[src/rtl/memchk_hist_buf.sv]
// Circular history of recent stores. Index 0 on the read side is the most
// recent write; entries never written since reset read as zero.
module memchk_hist_buf #(
    parameter  int DEPTH = 4,
    parameter  int W     = 64,
    localparam int IW    = $clog2(DEPTH)
) (
    input  logic          clk,
    input  logic          reset,
    input  logic          we,
    input  logic [W-1:0]  wdata,
    input  logic [IW-1:0] rd_idx,
    output logic [W-1:0]  rdata
);

    logic [W-1:0]  mem_q [DEPTH];
    logic [IW-1:0] wr_ptr_q;
    logic [IW-1:0] rd_ptr_s;

    // Write the new entry at wr_ptr and advance it; DEPTH is a power of two so the pointer wraps naturally.
    always_ff @(posedge clk) begin
        if (reset) begin
            for (int i = 0; i < DEPTH; i++) begin
                mem_q[i] <= {W{1'b0}};
            end
            wr_ptr_q <= {IW{1'b0}};
        end else if (we) begin
            mem_q[wr_ptr_q] <= wdata;
            wr_ptr_q        <= wr_ptr_q + IW'(1);
        end
    end

    // Map the age-relative read index onto a physical slot and read it out.
    always_comb begin
        rd_ptr_s = wr_ptr_q - IW'(1) - rd_idx;
        rdata    = mem_q[rd_ptr_s];
    end

endmodule

[config.mk]
export PLATFORM = asap7
export DESIGN_NAME = memchk_hist_buf
export DESIGN_NICKNAME = d
export VERILOG_FILES = /design/src/rtl/memchk_hist_buf.sv
export SDC_FILE = /design/constraint.sdc
export NUM_CORES = 1
export LEC_CHECK = 0
export BUFFER_PORTS_ARGS = -buffer_cell BUFx2_ASAP7_75t_R
export CORE_MARGIN = 0.75
export CORE_UTILIZATION = 60
export CORNER = BC
export DETAILED_ROUTE_END_ITERATION = 8
export PLACE_DENSITY = 0.82
export SYNTH_ARGS = -nofsm -noshare
export SYNTH_HDL_FRONTEND = slang
export SYNTH_SLANG_ARGS = --single-unit
export TNS_END_PERCENT = 1
[constraint.sdc]
# times in ps, capacitances in fF
create_clock -name clk -period 240 [get_ports clk]
set_clock_uncertainty 10 [all_clocks]
set_input_delay 36 -clock clk [delete_from_list [all_inputs] [get_ports clk]]
set_output_delay 36 -clock clk [all_outputs]
set_load 2 [all_outputs]
[asap7_excerpts/config.mk]
# Excerpt of asap7/config.mk
# The design's config.mk overrides what is set with ?=.
export DONT_USE_CELLS          = *x1p*_ASAP7* *xp*_ASAP7*
export DONT_USE_CELLS          += SDF* ICG*
export IO_PLACER_H             ?= M4
export IO_PLACER_V             ?= M5
export PLACE_DENSITY ?= 0.60
export MIN_ROUTING_LAYER       ?= M2
export MIN_CLK_ROUTING_LAYER   ?= M4
export MAX_ROUTING_LAYER       ?= M7
[asap7_excerpts/tech.lef]
# Excerpt of asap7/lef/asap7_tech_1x_201209.lef
LAYER M2
  TYPE ROUTING ;
  DIRECTION HORIZONTAL ;
  WIDTH 0.018 ;
  PITCH 0.045 0.036 ;
END M2
LAYER M3
  TYPE ROUTING ;
  DIRECTION VERTICAL ;
  PITCH 0.036 ;
  WIDTH 0.018 ;
END M3
LAYER M4
  TYPE ROUTING ;
  DIRECTION HORIZONTAL ;
  PITCH 0.048 ;
  WIDTH 0.024 ;
END M4
LAYER M5
  TYPE ROUTING ;
  DIRECTION VERTICAL ;
  PITCH 0.048 ;
  WIDTH 0.024 ;
END M5
LAYER M6
  TYPE ROUTING ;
  DIRECTION HORIZONTAL ;
  PITCH 0.064 ;
  WIDTH 0.032 ;
END M6
LAYER M7
  TYPE ROUTING ;
  DIRECTION VERTICAL ;
  PITCH 0.064 ;
  WIDTH 0.032 ;
  TYPE ROUTING ;
  DIRECTION VERTICAL ;
END M7
# Excerpt of asap7/lef/asap7sc7p5t_28_R_1x_220121a.lef
SITE asap7sc7p5t
  CLASS CORE ;
  SIZE 0.054 BY 0.270 ;
END asap7sc7p5t
[asap7_excerpts/setRC.tcl]
# Excerpt of asap7/setRC.tcl
# Resistance in kohm and capacitance in fF, per um of wire. Final timing uses extracted values instead.
set_layer_rc -layer M2 -resistance 4.62311E-02 -capacitance 1.84542E-01
set_layer_rc -layer M3 -resistance 3.63251E-02 -capacitance 1.53955E-01
set_layer_rc -layer M4 -resistance 2.03083E-02 -capacitance 1.89434E-01
set_layer_rc -layer M5 -resistance 1.93005E-02 -capacitance 1.71593E-01
set_layer_rc -layer M6 -resistance 1.18619E-02 -capacitance 1.76146E-01
set_layer_rc -layer M7 -resistance 1.25311E-02 -capacitance 1.47030E-01
set_wire_rc -signal -resistance 3.23151E-02 -capacitance 1.73323E-01
set_wire_rc -clock -resistance 5.13971E-02 -capacitance 1.44549E-01
[asap7_excerpts/cells.lib]
/* Parts of the Liberty data used for synthesis and timing (excerpt, values as in the source). It
   holds, for a selection of cell families, the type with the most instances after synthesis of run
   1. Some cells of the worst setup path after layout of run 1 are included. Delay tables are given
   for some arcs of that path. Of an arc's conditions, only those that set its delay on the path are
   kept. The other tables are samples, cut to their first index points. Units and nominal
   conditions, the same in each file, are given once. Other cells, attributes and tables are
   omitted. */
/* asap7/lib/NLDM/asap7sc7p5t_INVBUF_RVT_FF_nldm_220122.lib.gz */
library (asap7sc7p5t_INVBUF_RVT_FF_nldm_211120) {
  delay_model : table_lookup;
  capacitive_load_unit (1,ff);
  leakage_power_unit : "1pW";
  time_unit : "1ps";
  voltage_unit : "1V";
  nom_temperature : 0;
  nom_voltage : 0.77;
  operating_conditions (PVT_0P77V_0C) {
    process : 1;
    temperature : 0;
    voltage : 0.77;
  }
  lu_table_template (delay_template_7x7_x1) {
    variable_1 : input_net_transition;
    variable_2 : total_output_net_capacitance;
  }
  cell (BUFx2_ASAP7_75t_R) {
    area : 0.0729;
    leakage_power () {
      value : 86.9786;
    }
    pin (Y) {
      direction : output;
      function : "A";
      max_capacitance : 92.16;
      timing () {
        related_pin : "A";
        timing_sense : positive_unate;
        timing_type : combinational;
        cell_fall (delay_template_7x7_x1) {
          index_1 ("5, 10, 20, 40, 80, 160, 320");
          index_2 ("1.44, 2.88, 5.76, 11.52, 23.04, 46.08, 92.16");
          values ( \
            "13.3951, 15.6055, 19.421, 26.363, 39.8217, 66.6058, 120.096", \
            "15.033, 17.2451, 21.0313, 27.9712, 41.4448, 68.2199, 121.71", \
            "18.1586, 20.3794, 24.1683, 31.066, 44.5322, 71.325, 124.821", \
            "22.9131, 25.2633, 29.1814, 36.1697, 49.6531, 76.4239, 129.922", \
            "29.5341, 32.0679, 36.0939, 43.2757, 56.7233, 83.4518, 136.725", \
            "38.7051, 41.5085, 45.8997, 53.2235, 66.7106, 93.3994, 146.873", \
            "51.8613, 55.0698, 59.9474, 67.7138, 81.4166, 108.192, 161.789" \
          );
        }
      }
    }
    pin (A) {
      direction : input;
      capacitance : 0.577042;
      rise_capacitance : 0.577042;
      fall_capacitance : 0.576706;
    }
  }
  cell (INVx1_ASAP7_75t_R) {
    area : 0.04374;
    leakage_power () {
      value : 32.6162;
    }
    pin (Y) {
      direction : output;
      function : "!A";
      max_capacitance : 46.08;
    }
    pin (A) {
      direction : input;
      capacitance : 0.683716;
      rise_capacitance : 0.683678;
      fall_capacitance : 0.683716;
    }
  }
}
/* asap7/lib/NLDM/asap7sc7p5t_OA_RVT_FF_nldm_211120.lib.gz */
library (asap7sc7p5t_OA_RVT_FF_nldm_211120) {
  cell (OA21x2_ASAP7_75t_R) {
    area : 0.10206;
    leakage_power () {
      value : 118.393;
    }
    pin (Y) {
      direction : output;
      function : "(A1 * B) + (A2 * B)";
      max_capacitance : 92.16;
    }
    pin (A1) {
      direction : input;
      capacitance : 0.618357;
      rise_capacitance : 0.61012;
      fall_capacitance : 0.618357;
    }
    pin (A2) {
      direction : input;
      capacitance : 0.64849;
      rise_capacitance : 0.64849;
      fall_capacitance : 0.648421;
    }
    pin (B) {
      direction : input;
      capacitance : 0.636321;
      rise_capacitance : 0.636321;
      fall_capacitance : 0.629252;
    }
  }
}
/* asap7/lib/NLDM/asap7sc7p5t_SIMPLE_RVT_FF_nldm_211120.lib.gz */
library (asap7sc7p5t_SIMPLE_RVT_FF_nldm_250407) {
  lu_table_template (delay_template_7x7) {
    variable_1 : input_net_transition;
    variable_2 : total_output_net_capacitance;
  }
  power_lut_template (power_template_7x7) {
    variable_1 : input_transition_time;
    variable_2 : total_output_net_capacitance;
  }
  cell (AND4x1_ASAP7_75t_R) {
    area : 0.10206;
    pin (Y) {
      direction : output;
      function : "(A * B * C * D)";
      max_capacitance : 46.08;
      timing () {
        related_pin : "D";
        timing_sense : positive_unate;
        timing_type : combinational;
        cell_fall (delay_template_7x7) {
          index_1 ("5, 10, 20, 40, 80, 160, 320");
          index_2 ("0.72, 1.44, 2.88, 5.76, 11.52, 23.04, 46.08");
          values ( \
            "11.9384, 13.9406, 17.524, 24.3271, 37.7117, 64.3457, 117.561", \
            "13.6485, 15.6408, 19.234, 26.0408, 39.426, 66.0687, 119.294", \
            "16.7006, 18.7098, 22.2957, 29.1226, 42.5212, 69.1663, 122.387", \
            "21.0264, 23.119, 26.7831, 33.6325, 47.0333, 73.6864, 126.929", \
            "26.9469, 29.1574, 32.8986, 39.7511, 53.2112, 79.8744, 133.113", \
            "35.0162, 37.4729, 41.4038, 48.3646, 61.7663, 88.4739, 141.753", \
            "46.4045, 49.2506, 53.579, 60.7597, 74.1975, 100.902, 154.216" \
          );
        }
      }
    }
    pin (A) {
      direction : input;
      capacitance : 0.65759;
      rise_capacitance : 0.656388;
      fall_capacitance : 0.65759;
    }
    pin (B) {
      direction : input;
      capacitance : 0.613859;
      rise_capacitance : 0.613859;
      fall_capacitance : 0.603316;
    }
    pin (C) {
      direction : input;
      capacitance : 0.612111;
      rise_capacitance : 0.612111;
      fall_capacitance : 0.600632;
    }
    pin (D) {
      direction : input;
      capacitance : 0.630056;
      rise_capacitance : 0.630056;
      fall_capacitance : 0.617848;
    }
  }
  cell (OR3x1_ASAP7_75t_R) {
    area : 0.08748;
    cell_leakage_power : 72.8067;
    leakage_power () {
      value : 72.8067;
    }
    pin (Y) {
      direction : output;
      function : "(A) + (B) + (C)";
      max_capacitance : 46.08;
      internal_power () {
        related_pin : "C";
        rise_power (power_template_7x7) {
          index_1 ("5, 10");
          index_2 ("0.72, 1.44");
          values ( \
            "0.327337, 0.338049", \
            "0.319188, 0.327706" \
          );
        }
      }
    }
    pin (A) {
      direction : input;
      capacitance : 0.653695;
      rise_capacitance : 0.653695;
      fall_capacitance : 0.652467;
    }
    pin (B) {
      direction : input;
      capacitance : 0.613187;
      rise_capacitance : 0.60146;
      fall_capacitance : 0.613187;
    }
    pin (C) {
      direction : input;
      capacitance : 0.646268;
      rise_capacitance : 0.633163;
      fall_capacitance : 0.646268;
    }
  }
  cell (XNOR2x1_ASAP7_75t_R) {
    area : 0.17496;
    pin (Y) {
      direction : output;
      function : "(A * B) + (!A * !B)";
      max_capacitance : 46.08;
      timing () {
        related_pin : "B";
        timing_sense : positive_unate;
        timing_type : combinational;
        when : "A";
        cell_rise (delay_template_7x7) {
          index_1 ("5, 10, 20, 40, 80, 160, 320");
          index_2 ("0.72, 1.44, 2.88, 5.76, 11.52, 23.04, 46.08");
          values ( \
            "14.3222, 15.7682, 18.2231, 22.494, 30.3464, 45.5787, 75.8628", \
            "15.2475, 16.6891, 19.1478, 23.4367, 31.2991, 46.5346, 76.8268", \
            "16.9695, 18.4264, 20.9045, 25.2026, 33.086, 48.3294, 78.6228", \
            "19.5197, 21.0044, 23.5344, 27.9265, 35.9312, 51.2158, 81.4997", \
            "23.2016, 24.7284, 27.3424, 31.7906, 39.8175, 55.2088, 85.5677", \
            "27.9449, 29.6063, 32.3423, 36.9622, 45.0867, 60.4646, 90.863", \
            "33.4665, 35.3585, 38.4442, 43.3694, 51.7756, 67.3256, 97.8166" \
          );
        }
      }
    }
    pin (A) {
      direction : input;
      capacitance : 1.68122;
      rise_capacitance : 1.63658;
      fall_capacitance : 1.68122;
    }
    pin (B) {
      direction : input;
      capacitance : 1.69924;
      rise_capacitance : 1.68495;
      fall_capacitance : 1.69924;
    }
  }
}
/* asap7/lib/NLDM/asap7sc7p5t_SEQ_RVT_FF_nldm_220123.lib */
library (asap7sc7p5t_SEQ_RVT_FF_nldm_220123) {
  power_lut_template (passive_power_template_7x1) {
    variable_1 : input_transition_time;
  }
  cell (DFFHQNx1_ASAP7_75t_R) {
    area : 0.2916;
    leakage_power () {
      value : 150.698;
    }
    pin (QN) {
      direction : output;
      function : "IQN";
      max_capacitance : 46.08;
    }
    pin (CLK) {
      direction : input;
      capacitance : 0.52201;
      rise_capacitance : 0.517449;
      fall_capacitance : 0.52201;
      internal_power () {
        when : "(!D * !QN)";
        fall_power (passive_power_template_7x1) {
          index_1 ("5, 10, 20");
          values ( \
            "0.729938, 0.724046, 0.718802" \
          );
        }
      }
    }
    pin (D) {
      direction : input;
      capacitance : 0.62135;
      rise_capacitance : 0.62135;
      fall_capacitance : 0.619256;
    }
    ff (IQN,IQNN) {
      clocked_on : "CLK";
      next_state : "!D";
    }
  }
}
Use of the excerpt's cells after synthesis of run 1
- instances and area (cell type ; count ; area of all instances (µm²)):
    INVx1 ; 260 ; 11.372
    OR3x1 ; 259 ; 22.657
    DFFHQNx1 ; 258 ; 75.233
    OA21x2 ; 192 ; 19.596
    BUFx2 ; 104 ; 7.582
    AND4x1 ; 64 ; 6.532
    XNOR2x1 ; 2 ; 0.350
    types not in the excerpt (15) ; 311 ; 35.167
    all cells ; 1450 ; 178.488

Slew, load and delay along the final worst setup path of run 1
With extracted wires. A load is pins plus wire; the timer also models wire resistance, so a delay can differ from the table's value at that load.
- kind: register to output
- launch clock arrival: 75.6 ps
- arcs (cell type ; timing arc ; transitions ; input wire delay (ps) ; input transition (ps) ; load (fF) ; cell delay (ps) ; output arrival (ps)):
    DFFHQNx1 ; CLK to QN ; rise to rise ; 0.0 ; 12.1 ; 2.63 ; 43.6 ; 119.2
    XNOR2x1 ; B to Y ; rise to rise ; 0.1 ; 24.6 ; 2.31 ; 20.5 ; 139.8
    XNOR2x2 ; B to Y ; rise to fall ; 0.2 ; 21.3 ; 8.05 ; 37.1 ; 177.2
    BUFx10 ; A to Y ; fall to fall ; 0.5 ; 26.2 ; 27.56 ; 25.6 ; 203.3
    OR3x1 ; B to Y ; fall to fall ; 9.6 ; 37.0 ; 0.73 ; 25.5 ; 238.4
    AND4x1 ; D to Y ; fall to fall ; 0.1 ; 9.1 ; 0.86 ; 13.7 ; 252.1
    BUFx2 ; A to Y ; fall to fall ; 0.1 ; 7.0 ; 2.13 ; 15.0 ; 267.3
- arrival: 267.5 ps
- required time: 194.0 ps
- path slack: -73.5 ps

==> results of run 1 <==
[state kept, by name, indices dropped and copies added, names as in the netlist]
register,flops
wr_ptr_q,2
mem_q,256
[cell usage in the layout, fill, tap and decap left out, types with 3 or more instances in the layout]
master,synthesis,routed
BUFx2,104,362
INVx1,260,259
DFFHQNx1,258,258
OR3x1,259,257
OA21x2,192,192
OAI21x1,170,170
AO32x1,85,85
BUFx3,38,70
AND4x1,64,64
BUFx8,0,27
BUFx6f,2,18
BUFx4f,2,13
BUFx12f,0,8
BUFx4,0,4
XNOR2x2,2,3
BUFx12,0,3
[final cells by class]
type                    count  area, sq um
well taps                 126         3.67
multi-input cells         786         80.5
inverters                 260         11.4
fillers                  1298         76.8
clock buffers              55         8.09
repair buffers            453         37.3
flip-flops and latches    258         75.2
[kinds of logic after synthesis]
family	share of synthesized area, %
AO/OA/AOI/OAI	27.8
XOR/XNOR	0.564
buffers and inverters	12.8
flip-flops	42.1
AND/OR/NAND/NOR	16.8
[layer usage]
metal	global-route usage [%]	vias to the layer above	part of all wire [%]
M6	0	0	0
M7	0	-	0
M5	1.97	0	2.5
M1	-	5654	-
M3	29.9	1043	51
M4	2.87	130	13
M2	31.3	7684	34
[worst register-to-register path, stage by stage, from the launching register on]
cell	delay, ps
DFFHQNx1	44
BUFx3	17
BUFx4f	23
NAND2x1	14
OR3x4	40
BUFx6f	26
OAI21x1	43
OA21x2	19
[repair_timing]
| action | in CTS | in global routing |
|---|---|---|
| gates cloned | 5 | 0 |
| setup buffers | 3 | 3 |
| endpoints found under the setup margin | 64 | 94 |
| pin swaps | 34 | 20 |
| hold buffers | 260 | 1 |
| gates resized for setup | 58 | 15 |
| hold endpoints to repair | 258 | 1 |
[where the power goes]
group          internal, W  total (W)  switching, W
clock             0.000832    0.00142      0.000593
sequential         0.00179    0.00187     0.0000771
combinational     0.000775    0.00144      0.000666
total              0.00340    0.00473       0.00134
[path summary, 6_finish.rpt]
| kind | startpoint | endpoint | cells after the start |
|---|---|---|---|
| worst max-delay path | wr_ptr_q[1] | rdata[11] | 6 |
| worst min-delay path | wdata[61] | mem_q[0][61] | 5 |
| worst max register to register | wr_ptr_q[1] | mem_q[0][1] | 7 |
| worst min register to register | mem_q[0][28] | mem_q[0][28] | 2 |
[metrics by stage]
stage | cell area, sq um | hold WS (ps) | total power (W) | TNS (ps) | std cells
floorplan | 178 | 28.6 | 0.00292 | 0 | 1450
global placement | 186 | 35.1 | 0.00316 | 0 | 1612
detailed placement | 186 | 35.5 | 0.00317 | 0 | 1612
CTS | 216 | 0.0452 | 0.00471 | -4453 | 1935
global route | 216 | 0.244 | 0.00484 | -5061 | 1938
finish | 216 | 2.67 | 0.00473 | -4520 | 1938
==> summary.md, run 1 <==
| Metric | Value |
|---|---|
| Status | `finished with violations` |
| Failing checks | `negative setup slack` |
| WL/cell | `2.04 um` |
| Max_cap viols | `0` |
| H-tree levels | `1` |
| Worst path slowest cell | `DFFHQNx1` |
| Vias in the first global route | `13400` |
| Starting Density | `60.9%` |
| Post-DRT Antenna Nets | `0` |
| YS warnings | `1` |
| Clock Sinks | `258` |
| Cell count after synthesis | `1450` |
| Achievable frequency | `3.19 GHz` |
| Post-synth ARST share | `0%` |
| Crit-path leading delay family | `XOR/XNOR gates` |
| M4 routed wirelength | `496 um` |
| CP arrival | `267 ps` |
| P per Cell Area | `21900 nW/um^2` |
| GR Overflow Total | `0` |
| HP Class | `primary input to flop` |
| Via density | `7.49` |
| Num rows | `63` |
| Share of layout cells above drive strength 1 | `39.2%` |
| Core area | `293 sq um` |
| Final Util | `73.8%` |
| Top_reg_cell synth | `DFFHQNx1` |
| Unrepaired setup endpoints after global routing | `true` |
| IO Pins | `133` |
| First drt pass iteration count | `4` |
| CP Class | `flop to output port` |
| Synth top cells by count | `INVx1 (260), OR3x1 (259), DFFHQNx1 (258)` |
| #FFs+latches synth | `258` |
| GR Util All Layers | `13.7%` |
| Period utilization | `131%` |
| Reg2Reg Setup Slack | `-3 ps` |
| Slew Viols, Final | `0` |
| Routed Wire Length | `3960 um` |
| Max stage delay on crit path | `44 ps` |
| Largest net degree at the start of global routing | `78` |
| TritonCTS clock tree | `done` |
| Count leader, synth | `INVx1` |
| Layout area overhead | `21.2%` |
| First-pass GRT wire length | `6380 um` |
| Residual DRC count | `0` |
| M2 WL | `1340 um` |
| CP Launch Type | `flop` |
| Worst-path clk slew | `13 ps` |
| Setup violations, final | `69` |
| Synth top area share | `42.1%` |
| # port buffers | `132` |
| Syn nets | `1519` |
| Worst path setup slack after routing | `-73.5 ps` |
| Peak supply drop | `8.35 mV` |
| Hold Vio Cnt, Final | `0` |
| N_diodes | `0` |
| WP buf/inv | `2` |
| Yosys top cell by area | `DFFHQNx1` |
| Crit-path cells | `XNOR2x1 -> XNOR2x2 -> BUFx10 -> OR3x1 -> AND4x1 -> BUFx2` |
| Crit path required time | `194 ps` |
| Total Nets Final | `1858` |
| Post-place setup slack | `1.89 ps` |
| Sequential area share after synthesis | `42.1%` |
| Die H | `18.7 um` |
| Root buf cell | `BUFx4` |
| Worst-path fanout max | `36` |
| Distinct cell type count after synthesis | `22` |
| Detail Route M3 WL | `2030 um` |
| Top cells by area, synth | `DFFHQNx1 (42%), OR3x1 (13%), OAI21x1 (11%)` |
| Die Wd | `18.7 um` |
| DIE AREA | `351 sq um` |
| Post-DP HPWL | `2240 um` |
| Worst skew pair latency | `76 ps` |
| CTS max path bufs | `3` |
| CP endpoint kind | `output port` |
| Starting DRT DRC Count | `379` |
| Gpl congestion | `0.546` |
| Worst-Margin Slew | `171 ps` |
| Syn Area/Cell | `0.123 sq um` |
| Worst relative slew slack | `46.6%` |
| Synth Cell Area | `178 sq um` |
| Post-layout min period | `313 ps` |
| Via count | `14500` |
| TritonCTS buffer count | `30` |
| Leakage | `143 nW` |
Power figures use the tool's default switching activity.
==> run 2: changes to the inputs <==
--- a/config.mk
+++ b/config.mk
@@ -8,2 +8,3 @@
 export BUFFER_PORTS_ARGS = -buffer_cell BUFx2_ASAP7_75t_R
+export CORE_ASPECT_RATIO = 0.5
 export CORE_MARGIN = 0.75
==> constraint.sdc (replaced) <==
# times in ps, capacitances in fF
create_clock -name clk -period 240 [get_ports clk]
set_clock_uncertainty 10 [all_clocks]
set_input_delay 24 -clock clk [delete_from_list [all_inputs] [get_ports clk]]
set_output_delay 24 -clock clk [all_outputs]
set_load 2 [all_outputs]
==> run 2 against run 1 <==
Effect of this change: the run still ends with negative setup slack unresolved; register-to-register slack barely moved; first-iteration DRC count decreased by 22%; critical path depth unchanged; total power is 8.9% lower; via count decreased by 0.59%; sequential power hardly changed; cell count decreased by 4.4%; flip-flop and latch count did not move; worst setup slack gained 18 ps; non-clock buffer count down 13; critical endpoint is now rdata[12]; highest routed layer unchanged.
==> summary.md, run 2 (synthesis gave the netlist of run 1 again) <==
| Metric | Value |
|---|---|
| Post-layout min period | `295 ps (-18.3 ps)` |
| Most frequent cells in the layout | `BUFx2 (360), INVx1 (258), DFFHQNx1 (258), OR3x1 (257), OA21x2 (192)` |
| HP Start | `we` |
| Gpl congestion | `0.536 (-1.7%)` |
| Largest regs | `mem_q x256, wr_ptr_q x2` |
| Clock Sinks | `258 (unchanged)` |
| Starting Density | `61.7% (+0.78 points)` |
| Crit path required time | `206 ps (+12 ps)` |
| HP Class | `primary input to flop` |
| Status | `finished with violations` |
| Num rows | `44 (-30%)` |
| Int Power | `0.00304 W (-11%)` |
| H-tree levels | `1 (unchanged)` |
| First drt pass iteration count | `4 (unchanged)` |
| N_diodes | `0 (unchanged)` |
| Starting DRT DRC Count | `294 (-22%)` |
| Via count | `14400 (-0.59%)` |
| Total Nets Final | `1828 (-1.6%)` |
| GR Overflow Total | `0 (unchanged)` |
| Placed inst area | `185 sq um (-0.44%)` |
| IO Pins | `133 (unchanged)` |
| Worst-Margin Slew | `206 ps (+34.8 ps)` |
| Core area | `289 sq um (-1.3%)` |
| Setup violations, final | `66 (-4.3%)` |
| Detail Route M3 WL | `1940 um (-4.6%)` |
| Residual DRC count | `0 (unchanged)` |
| Die H | `13.7 um (-27%)` |
| R2R Path Start | `wr_ptr_q[0]` |
| Fin Hold WS | `2.34 ps (-0.335 ps)` |
| Die Wd | `25.9 um (+38%)` |
| Unrepaired setup endpoints after global routing | `true` |
| Inst Count DP | `1566 (-2.9%)` |
| Leakage | `141 nW (-0.90%)` |
| # port buffers | `132 (unchanged)` |
| Worst path setup slack after routing | `-55.2 ps (+18.3 ps)` |
| Achievable frequency | `3.39 GHz (+6.2%)` |
| Final Util | `72.9% (-0.85 points)` |
| Combinational share of power | `32.8% (+2.4 points)` |
| Crit path from | `wr_ptr_q[0]` |
| Via density | `7.79 (+4.0%)` |
| CTS max path bufs | `3 (unchanged)` |
| Worst-path clk slew | `15 ps (+3 ps)` |
| Commonest non-fill, non-tap cell in the layout | `BUFx2` |
| First-pass GRT wire length | `6200 um (-2.8%)` |
| WL/cell | `2.06 um (+0.84%)` |
| Final instance count without filler cells | `1852 (-4.4%)` |
| Sequential power share | `43.2% (+3.8 points)` |
| CP Launch Type | `flop` |
| Sw Pwr | `0.00127 W (-4.7%)` |
| Clock Power Share | `24.1% (-6.0 points)` |
| Final Instance Area | `211 sq um (-2.4%)` |
| DIE AREA | `355 sq um (+0.90%)` |
| Worst Reg-to-Reg Cells | `7 (unchanged)` |
| Worst skew pair latency | `61 ps (-15 ps)` |
| CP Class | `flop to output port` |
| Switching part of the total power | `29.5% (+1.3 points)` |
| Post-DRT Antenna Nets | `0 (unchanged)` |
| CP arrival | `261 ps (-6 ps)` |
| Worst-path fanout max | `50 (+39%)` |
| Hold Vio Cnt, Final | `0 (unchanged)` |
| Fillers | `1335 (+2.9%)` |
| Largest Register | `mem_q` |
| GR Util All Layers | `12.9% (-0.75 points)` |
| TritonCTS buffer count | `13 (-57%)` |
| M4 routed wirelength | `465 um (-6.3%)` |
| Share of layout cells above drive strength 1 | `37.6% (-1.6 points)` |
| Root buf cell | `BUFx8` |
| Worst relative slew slack | `35.7% (-11 points)` |
| Period utilization | `123% (-7.6 points)` |
| Layout area overhead | `18.2%` |
| Max_cap viols | `0 (unchanged)` |
| CP endpoint kind | `output port` |
| Peak supply drop | `7.29 mV (-13%)` |
| M2 WL | `1280 um (-4.3%)` |
| Failing checks | `negative setup slack` |
| Routed Wire Length | `3810 um (-3.6%)` |
| Largest net degree at the start of global routing | `70 (-10%)` |
| Post-DP HPWL | `2210 um (-1.6%)` |
| TritonCTS clock tree | `done` |
| P per Cell Area | `20400 nW/um^2 (-6.6%)` |
| Hold Path Cell Cnt | `4 (-1)` |
| Vias in the first global route | `13500 (+0.84%)` |
| Max reg flops | `256 (unchanged)` |
| Slew Viols, Final | `0 (unchanged)` |
| Reg2Reg Setup Slack | `-2 ps (about the same)` |
run 2: cell types whose count changed in the layout (fill, tap and decap cells not counted), sizes merged:
cell,change
INV,+2
BUF,-50
run 2: worst max-delay path, stage by stage (launching register included):
cell	delay, ps
DFFHQNx1	49
NOR2x1	17
XNOR2x2	34
BUFx10	25
OR3x1	28
AND4x1	15
BUFx2	16
run 2: worst paths after layout:
path / endpoint
worst max-delay path: rdata[12]
worst min-delay path: wr_ptr_q[0]
worst max register to register: mem_q[2][25]
worst min register to register: mem_q[3][39]
run 2: layer usage:
layer  part of all wire [%]  global-route usage (%)
M2                       34                    29.7
M3                       51                    27.5
M4                       12                    2.08
M5                      3.5                    2.91
M6                        0                       0
M7                        0                       0
run 2: power by group through the flow:
stage	combinational [W]	sequential, W	clock [W]
after floorplan	0.00101	0.00191	0
final	0.00141	0.00186	0.00104
after CTS	0.00140	0.00186	0.00104
after global routing	0.00147	0.00187	0.00108
after detailed placement	0.00124	0.00192	0
after global placement	0.00123	0.00191	0
run 2: repair_timing:
item                                    4_1_cts  5_1_grt
endpoints found under the setup margin       64       77
hold buffers                                258        0
pin swaps                                    37        8
setup buffers                                 4        0
endpoints found under the hold margin       258        0
resized for setup                            53        7
gates cloned                                  4        0
run 2: final cells by class:
cell class                      instances  area, sq um  area share [%]
Inverter                              260         11.4            5.40
Multi-Input combinational cell        786         80.5            38.2
Clock buffer                           18         4.34            2.06
Timing Repair Buffer                  440         36.8            17.5
Clock inverter                          2        0.146          0.0691
Tap cell                               88         2.57            1.22
Sequential cell                       258         75.2            35.6
run 2: metrics by stage:
step | setup slack, ps | setup TNS [ps] | total power [W]
floorplan | 35.1 | 0 | 0.00292
global placement | 19.3 | 0 | 0.00314
detailed placement | 17.0 | 0 | 0.00316
CTS | -48.1 | -2781 | 0.00430
global route | -56.1 | -3297 | 0.00441
finish | -55.2 | -3040 | 0.00431
